`src/rtl/bcd_pkg.sv`:
```
// Shared types and helpers for the digit-serial BCD adder/subtractor.
package bcd_pkg;

   typedef enum logic [2:0] {
      IDLE  = 3'd0,
      CHECK = 3'd1,
      ADD   = 3'd2,
      FIX   = 3'd3,
      DONE  = 3'd4
   } state_t;

   typedef logic [3:0] bcd_digit_t;

   localparam bcd_digit_t BCD_MAX = 4'd9;
   localparam bcd_digit_t BCD_ADJ = 4'd6;

   // True when the nibble is a legal decimal digit.
   function automatic logic is_bcd(input bcd_digit_t d);
      return (d <= BCD_MAX);
   endfunction

endpackage

```
`src/rtl/bcd_digit_adder.sv`:
```
// Combinational single-digit decimal adder: a + b + cin with decimal correction.
// Both addends are expected to be valid BCD digits, so the raw sum is at most 19.
module bcd_digit_adder
   import bcd_pkg::*;
(
   input  bcd_digit_t a,
   input  bcd_digit_t b,
   input  logic       cin,
   output bcd_digit_t digit,
   output logic       cout
);

   logic [4:0] sum;

   // Binary add, then fold sums above 9 back into a decimal digit plus carry.
   always_comb begin
      sum = {1'b0, a} + {1'b0, b} + {4'b0000, cin};
      if (sum > {1'b0, BCD_MAX}) begin
         digit = sum[3:0] + BCD_ADJ;
         cout  = 1'b1;
      end else begin
         digit = sum[3:0];
         cout  = 1'b0;
      end
   end

endmodule

```
`src/rtl/bcd_addsub_serial.sv`:
```
// Digit-serial packed-BCD adder/subtractor, one decimal digit per clock, LSD first.
// Handshake: a request is taken on any rising edge where start=1 and ready=1
// (ready is high only in IDLE); start while ready=0 is ignored. done pulses for
// exactly one cycle, and result/carry/neg/err are valid from that cycle and hold
// until the done of the next operation.
module bcd_addsub_serial
   import bcd_pkg::*;
#(
   parameter int DIGITS = 4
) (
   input  logic                clk,
   input  logic                rst,
   input  logic                start,
   input  logic                mode,
   input  logic [4*DIGITS-1:0] a,
   input  logic [4*DIGITS-1:0] b,
   output logic                ready,
   output logic                done,
   output logic [4*DIGITS-1:0] result,
   output logic                carry,
   output logic                neg,
   output logic                err,
   output state_t              state_dbg
);

   localparam int W  = 4 * DIGITS;
   localparam int CW = $clog2(DIGITS + 1);

   state_t         state;
   logic [W-1:0]   a_sh;
   logic [W-1:0]   b_sh;
   logic [W-1:0]   work;
   logic           mode_r;
   logic           c;
   logic [CW-1:0]  cnt;

   logic           operands_ok;
   logic           last_digit;
   bcd_digit_t     add_a;
   bcd_digit_t     add_b;
   bcd_digit_t     add_digit;
   logic           add_cin;
   logic           add_cout;
   logic [W+3:0]   work_cat;
   logic [W+3:0]   a_cat;
   logic [W+3:0]   b_cat;
   logic [W-1:0]   work_next;
   logic [W-1:0]   a_rot;
   logic [W-1:0]   b_rot;

   assign state_dbg  = state;
   assign last_digit = (cnt == CW'(DIGITS - 1));

   // Scan every nibble of the latched operands for non-decimal codes.
   always_comb begin
      operands_ok = 1'b1;
      for (int i = 0; i < DIGITS; i++) begin
         if (!is_bcd(a_sh[4*i +: 4]) || !is_bcd(b_sh[4*i +: 4]))
            operands_ok = 1'b0;
      end
   end

   // Adder input mux: operands (B nines-complemented for subtract) in ADD,
   // nines-complement of the working digit in FIX.
   always_comb begin
      add_a   = a_sh[3:0];
      add_b   = mode_r ? (BCD_MAX - b_sh[3:0]) : b_sh[3:0];
      add_cin = c;
      if (state == FIX) begin
         add_a = BCD_MAX - work[3:0];
         add_b = '0;
      end
   end

   bcd_digit_adder u_digit_adder (
      .a     (add_a),
      .b     (add_b),
      .cin   (add_cin),
      .digit (add_digit),
      .cout  (add_cout)
   );

   // Shift/rotate by one digit; written via concatenate-and-shift so DIGITS=1 works.
   always_comb begin
      work_cat  = {add_digit, work} >> 4;
      a_cat     = {a_sh[3:0], a_sh} >> 4;
      b_cat     = {b_sh[3:0], b_sh} >> 4;
      work_next = work_cat[W-1:0];
      a_rot     = a_cat[W-1:0];
      b_rot     = b_cat[W-1:0];
   end

   // Control FSM with the datapath registers and registered outputs.
   always_ff @(posedge clk) begin
      if (rst) begin
         state  <= IDLE;
         ready  <= 1'b1;
         done   <= 1'b0;
         result <= '0;
         carry  <= 1'b0;
         neg    <= 1'b0;
         err    <= 1'b0;
         a_sh   <= '0;
         b_sh   <= '0;
         work   <= '0;
         mode_r <= 1'b0;
         c      <= 1'b0;
         cnt    <= '0;
      end else begin
         done <= 1'b0;
         case (state)
            IDLE: begin
               if (start) begin
                  a_sh   <= a;
                  b_sh   <= b;
                  mode_r <= mode;
                  ready  <= 1'b0;
                  state  <= CHECK;
               end
            end
            CHECK: begin
               if (!operands_ok) begin
                  result <= '0;
                  carry  <= 1'b0;
                  neg    <= 1'b0;
                  err    <= 1'b1;
                  done   <= 1'b1;
                  state  <= DONE;
               end else begin
                  cnt   <= '0;
                  c     <= mode_r;
                  work  <= '0;
                  state <= ADD;
               end
            end
            ADD: begin
               work <= work_next;
               a_sh <= a_rot;
               b_sh <= b_rot;
               c    <= add_cout;
               cnt  <= cnt + CW'(1);
               if (last_digit) begin
                  if (!mode_r || add_cout) begin
                     // Sum, or non-negative difference: the working value is final.
                     result <= work_next;
                     carry  <= !mode_r && add_cout;
                     neg    <= 1'b0;
                     err    <= 1'b0;
                     done   <= 1'b1;
                     state  <= DONE;
                  end else begin
                     // No end-around carry means A<B: convert to magnitude.
                     c     <= 1'b1;
                     cnt   <= '0;
                     state <= FIX;
                  end
               end
            end
            FIX: begin
               work <= work_next;
               c    <= add_cout;
               cnt  <= cnt + CW'(1);
               if (last_digit) begin
                  result <= work_next;
                  carry  <= 1'b0;
                  neg    <= 1'b1;
                  err    <= 1'b0;
                  done   <= 1'b1;
                  state  <= DONE;
               end
            end
            DONE: begin
               ready <= 1'b1;
               state <= IDLE;
            end
            default: begin
               ready <= 1'b1;
               state <= IDLE;
            end
         endcase
      end
   end

endmodule
```
`config.mk`:
```
export PLATFORM = asap7
export DESIGN_NAME = bcd_addsub_serial
export DESIGN_NICKNAME = d
export VERILOG_FILES = /design/src/rtl/bcd_pkg.sv /design/src/rtl/bcd_digit_adder.sv /design/src/rtl/bcd_addsub_serial.sv
export SDC_FILE = /design/constraint.sdc
export NUM_CORES = 1
export LEC_CHECK = 0
export ABC_AREA = 1
export BUFFER_PORTS_ARGS = -buffer_cell BUFx2_ASAP7_75t_R
export CAP_MARGIN = 5
export CORE_AREA = 1 1 13.2 13.4
export CORNER = WC
export CTS_CLUSTER_DIAMETER = 8
export DETAILED_ROUTE_END_ITERATION = 10
export DIE_AREA = 0 0 14.2 14.4
export GPL_TIMING_DRIVEN = 0
export PLACE_DENSITY = 0.68
export SETUP_SLACK_MARGIN = 50.0
export SYNTH_ARGS = -nofsm -noshare
export SYNTH_HDL_FRONTEND = slang
export SYNTH_SLANG_ARGS = --single-unit
export TNS_END_PERCENT = 100
```
`constraint.sdc`:
```
# times in ps, capacitances in fF
create_clock -name clk -period 2230 [get_ports clk]
set_input_delay 446 -clock clk [delete_from_list [all_inputs] [get_ports clk]]
set_output_delay 446 -clock clk [all_outputs]
set_load 2 [all_outputs]
```
=== Word-level counts from Yosys, hierarchy flattened ===
Index checks and enable logic that the tools add are counted.

* Reduce and logical (&&, ||, !) cells: 28
* Equality and inequality tests: 10
* Muxes and demuxes: 52
* Bitwise logic cells: 1
* Add/sub/neg operators: 6
* $lt $le $gt $ge: 9

{| class="wikitable"
|+ Operator list
! cell !! count
|-
| 16-bit 2-to-1 mux || 7
|-
| 16-bit case mux with 2 select lines || 3
|-
| 16-bit case mux with 3 select lines || 1
|-
| 4-bit <= comparator (second input constant) || 8
|-
| 3-bit 2-to-1 mux || 8
|-
| 1-bit 2-to-1 mux || 21
|-
| 4-bit 2-to-1 mux || 4
|-
| 1-bit case mux with 3 select lines || 5
|-
| 2-bit != test (second input constant) || 6
|-
| 3-bit case mux with 4 select lines || 1
|-
| 2-bit AND reduction || 5
|-
| 3-bit by 2-bit == test with 1-bit output (second input constant) || 3
|-
| 1-bit logical NOT || 9
|-
| 3-bit case mux with 3 select lines || 1
|-
| 4-bit subtractor (first input constant) || 2
|-
| 4-bit by 4-bit adder with 5-bit output || 1
|-
| 5-bit by 1-bit adder with 5-bit output || 1
|-
| 5-bit by 4-bit greater-than comparator with 1-bit output (second input constant) || 1
|-
| 1-bit logical OR || 5
|-
| 5-bit AND reduction || 1
|-
| 4-bit by 3-bit adder with 4-bit output (second input constant) || 1
|-
| 2-bit nonzero test || 2
|-
| 3-bit by 1-bit adder with 3-bit output (second input constant) || 1
|-
| 3-bit by 1-bit == test with 1-bit output (second input constant) || 1
|-
| other kinds (8) || 8
|}

* Bits of input ports: 36
* Word-level logic and storage cells: 119
* Bits in registers: 77

=== Logic depth before layout (Yosys ltp) ===
* Word-level depth: 11
* Mapped depth: 19
* Depth with buffers taken out: 16

=== By module ===
From an unflattened synthesis, not the netlist that was laid out.

* Cell total of the unflattened synthesis: 529
* Area, all modules: 63.992 µm²

{| class="wikitable"
|+ Modules (own cells, without submodules)
! module !! cells an instance !! area an instance (µm²) !! times used
|-
| bcd_addsub_serial || 499 || 60.594 || 1
|-
| bcd_digit_adder || 30 || 3.397 || 1
|}

=== Worst setup path before layout ===
Ideal clock, no wire load.

* Path type: reg2reg
* Start point: register state[2], in the netlist state_dbg[2]
* End point: register result[4]
* Setup time: 30.0 ps
* Stages on the path, launching flop included: 19
* Required time: 2200.0 ps
* Buffers on the path: 2
* Period minus slack after synthesis: 751.6 ps
* Slack: 1478.4 ps
* Arrival: 721.7 ps
* Path through: DFFHQNx1 BUFx6f INVx8 NOR2x2 NAND2x2 NOR2x1 AO21x1 FAx1 AOI21x1 INVx2 MAJx2 FAx1 OAI21x1 NOR2x1 AOI21x1 NAND2x2 BUFx3 AND2x2 NOR2x1

* Word-level cells in the longest chain between the ends: 9

{| class="wikitable"
|+ RTL lines
! element !! RTL line !! RTL
|-
| start, declared || bcd_addsub_serial.sv:29 || <nowiki>state_t state;</nowiki>
|-
| start signal, assigned || bcd_addsub_serial.sv:96 || <nowiki>state <= IDLE;</nowiki>
|-
| start signal, assigned || bcd_addsub_serial.sv:118 || <nowiki>state <= CHECK;</nowiki>
|-
| start signal, assigned || bcd_addsub_serial.sv:128 || <nowiki>state <= DONE;</nowiki>
|-
| 3-bit by 2-bit == test with 1-bit output || bcd_addsub_serial.sv:69, bcd_addsub_serial.sv:111 ||
|-
| 4-bit 2-to-1 mux || bcd_addsub_serial.sv:69 || <nowiki>if (state == FIX) begin</nowiki>
|-
| 4-bit by 4-bit adder with 5-bit output || bcd_digit_adder.sv:17 || <nowiki>sum = {1'b0, a} + {1'b0, b} + {4'b0000, cin};</nowiki>
|-
| 5-bit by 1-bit adder with 5-bit output || bcd_digit_adder.sv:17 ||
|-
| 5-bit by 4-bit greater-than comparator with 1-bit output || bcd_digit_adder.sv:18 || <nowiki>if (sum > {1'b0, BCD_MAX}) begin</nowiki>
|-
| 1-bit 2-to-1 mux || bcd_digit_adder.sv:18 ||
|-
| 1-bit logical OR || bcd_addsub_serial.sv:143 || <nowiki>if (!mode_r || add_cout) begin</nowiki>
|-
| 2-bit != test (no source line) || - ||
|-
| 5-bit AND reduction (no source line) || - ||
|-
| end signal, assigned || bcd_addsub_serial.sv:145 || <nowiki>result <= work_next;</nowiki>
|-
| end signal, assigned || bcd_addsub_serial.sv:164 || <nowiki>result <= work_next;</nowiki>
|-
| end, declared || bcd_addsub_serial.sv:19 || <nowiki>output logic [4*DIGITS-1:0] result,</nowiki>
|}

Parallel ways exist; a longest one is shown, timed or not.
A chain may end at the register's enable or synchronous reset.

=== Final worst setup path ===
Same ends and word-level chain as after synthesis.

==> flow_summary.ini <==
[pwr]
vdd_drop_max_uv = 760
power.static_leakage_nw = 885
power_density_mw_per_mm2 = 2890

[synthesis]
seq_area_frac_synth_pct = 34.6
syn_avg_cell_area_um2 = 0.118
synth_nets = 589
yosys_register_bits = 77
ys_warn_count = 1
synthCells = 551
ys_types = 34
syn_area_um2 = 64.9

[clock_tree]
cts_setup_buffers = 0
clockBufferDepth = 2
numCtsBuffers = 9
cts_resized = 0
cts_tree = done
clock-sinks = 77
cts_root_buffer = BUFx4
htree_levels = 3
clkTransAtPathRegs_ps = 39
clock_latency_ps = 95
hold_buffers = 0

[place]
place_area_um2 = 71.7
place_hpwl_um = 902
routabilityCongestion = 0.554
dpl.cell_count = 699
port_buffers = 58

[drt]
routed_wl_um = 1160
wl_per_cell_um = 1.62
first_pass_iters = 4
vias = 4329
via_per_inst = 6.05
drc = 0
first_iter_violations = 58
antenna_left = 0

[sta]
setup_tns_ps = 0
fin_worst_skew_ps = 7.04
hold_viol_final = 0
slew_headroom_pct = 67.8
report.final.slew_viol_count = 0
rsz0062_at_grt = no
max_freq_mhz = 1220
layout_min_cycle_time_ps = 822
worstMarginPinSlew_ps = 103
setup_viol_count_final = 0
fin_crit_sh_pct = 36.9

[hold_path]
min_path_cells = 1
min_from = cnt[1]$_SDFFE_PP0P_
hold_end = cnt[1]$_SDFFE_PP0P_
holdCritPathClass = reg2reg

[critical_path]
arrival_ps = 896
worst-setup-path-type = reg2reg
reg2reg_slack_ps = 1408
r2r_start = state_dbg[2]$_SDFFE_PP0P_
crit_path_end_kind = register
critPathLaunchType = register
ff2ff_path_depth = 18
r2r-end = result[4]$_SDFFE_PP0P_
worstPathRequired_ps = 2304
critPathMaxFanout = 10

[job]
drv_cap = 0

[die]
core_area_um2 = 148
die_x_um = 14.2
die_h_um = 14.4
start_util_pct = 43.9
fp-row-count = 45
pin_count = 60
design.die.area_um2 = 204

[final_layout]
n_antenna_cell = 0
postLayoutCellArea_um2 = 74.2
syn_to_final_growth_pct = 14.4
nNetsFinal = 658
instances_no_fill = 715
drive_gt1_share_pct = 43.8

[global_route]
grt_max_degree = 15
grt_pass1_vias = 4303
grtUsageTotal_pct = 7.29
grt_overflow = 0
grt_pass1_wl_um = 1910

[status]
outcome = complete, no violations
## report_power, final
part | switching, W | internal (W)
combinational | 0.0000680 | 0.0000596
clock | 0.0000124 | 0.0000139
sequential | 0.00000657 | 0.0000532
total | 0.0000870 | 0.000127
## registers in the layout (all words and copies together), names as in the netlist
name,cells
carry,1
ready,1
state_dbg,3
cnt,3
done,1
work,16
neg,1
b_sh,16
add_cin,1
a_sh,16
result,16
err,1
mode_r,1
## synthesized netlist by cell type, drive strengths merged
cell | n | area [um2]
AND2 | 26 | 2.27
AND3 | 6 | 0.525
AND4 | 1 | 0.102
AO21 | 10 | 0.875
AOI21 | 10 | 1.17
AOI211 | 1 | 0.175
AOI221 | 1 | 0.204
BUF | 67 | 5.44
DFFHQN | 77 | 22.5
FA | 2 | 0.408
INV | 71 | 3.30
MAJ | 1 | 0.131
NAND2 | 81 | 7.26
NAND3 | 2 | 0.321
NOR2 | 64 | 5.66
NOR3 | 2 | 0.321
OA21 | 56 | 5.72
OA211 | 34 | 3.97
OAI21 | 24 | 2.80
OR2 | 2 | 0.175
OR3 | 6 | 0.525
OR4 | 1 | 0.102
XNOR2 | 2 | 0.335
XOR2 | 4 | 0.642
## logic make-up (layout without fill, tap and decap cells)
family,count (synthesis),count (layout),synth area share [%]
buf+inv,138,212,13.5
fa+ha+maj,3,3,0.832
simple gates,191,191,26.6
xor+xnor,6,6,1.51
flops,77,77,34.6
compound gates,136,136,23.0
## critical path: stages (launching register included)
cell	delay [ps]
DFFHQNx1	86
BUFx6f	40
INVx8	15
NOR2x2	22
NAND2x2	43
NOR2x1	25
AO21x1	40
FAx1	51
AOI21x1	43
INVx2	22
MAJx2	40
FAx1	94
OAI21x1	64
NOR2x1	46
AOI21x1	40
NAND2x2	26
BUFx3	44
AND2x2	37
NOR2x1	16
## layout make-up
class | count | area (um2)
Buffer | 67 | 5.44
Inverter | 71 | 3.30
Timing Repair Buffer | 58 | 4.23
Clock inverter | 4 | 0.598
Multi-Input combinational cell | 336 | 33.7
Fill cell | 791 | 73.4
Clock buffer | 12 | 1.87
Tap cell | 90 | 2.62
Sequential cell | 77 | 22.5
## worst max path at each step
| stage | from | depth (start not counted) | to | slack, ps |
|---|---|---|---|---|
| floorplan | state_dbg[2]$_SDFFE_PP0P_ | 18 | result[4]$_SDFFE_PP0P_ | 1478 |
| global placement | state_dbg[2]$_SDFFE_PP0P_ | 18 | result[4]$_SDFFE_PP0P_ | 1414 |
| detailed placement | state_dbg[2]$_SDFFE_PP0P_ | 18 | result[1]$_SDFFE_PP0P_ | 1413 |
| CTS | state_dbg[2]$_SDFFE_PP0P_ | 18 | result[6]$_SDFFE_PP0P_ | 1408 |
| global route | state_dbg[2]$_SDFFE_PP0P_ | 18 | result[4]$_SDFFE_PP0P_ | 1367 |
| finish | state_dbg[2]$_SDFFE_PP0P_ | 18 | result[4]$_SDFFE_PP0P_ | 1408 |
## per-layer routing
layer | vias up | track usage [%] | wire, um
M3 | 166 | 14.0 | 545
M1 | 1844 | - | -
M4 | 43 | 2.75 | 89
M5 | 0 | 2.78 | 42
M2 | 2276 | 16.1 | 483
M7 | - | 0 | 0
M6 | 0 | 0 | 0
## cells in the final DEF, fill, tap and decap left out, drive strengths merged
cell type	instances
AOI211	1
OR2	2
CKINVDC	1
NAND3	2
BUF	137
FA	2
AO21	10
OA21	56
AND3	6
NOR2	64
OA211	34
OAI21	24
NAND2	81
MAJ	1
OR4	1
XNOR2	2
DFFHQN	77
AOI221	1
INV	74
AND4	1
AOI21	10
XOR2	4
NOR3	2
OR3	6
AND2	26
## metrics by stage
| stage | total power [W] | hold slack, ps | worst slack, ps | util, % |
|---|---|---|---|---|
| 3_3_place_gp | 0.000189 | 87.2 | 1414 | 48.6 |
| 3_5_place_dp | 0.000190 | 88.1 | 1413 | 48.6 |
| 2_1_floorplan | 0.000174 | 83.9 | 1478 | - |
| 6_report | 0.000214 | 88.6 | 1408 | 50.3 |
| 4_1_cts | 0.000216 | 89.2 | 1408 | 50.3 |
| 5_1_grt | 0.000224 | 92.6 | 1367 | 50.3 |
(Power assumes the default switching activity.)
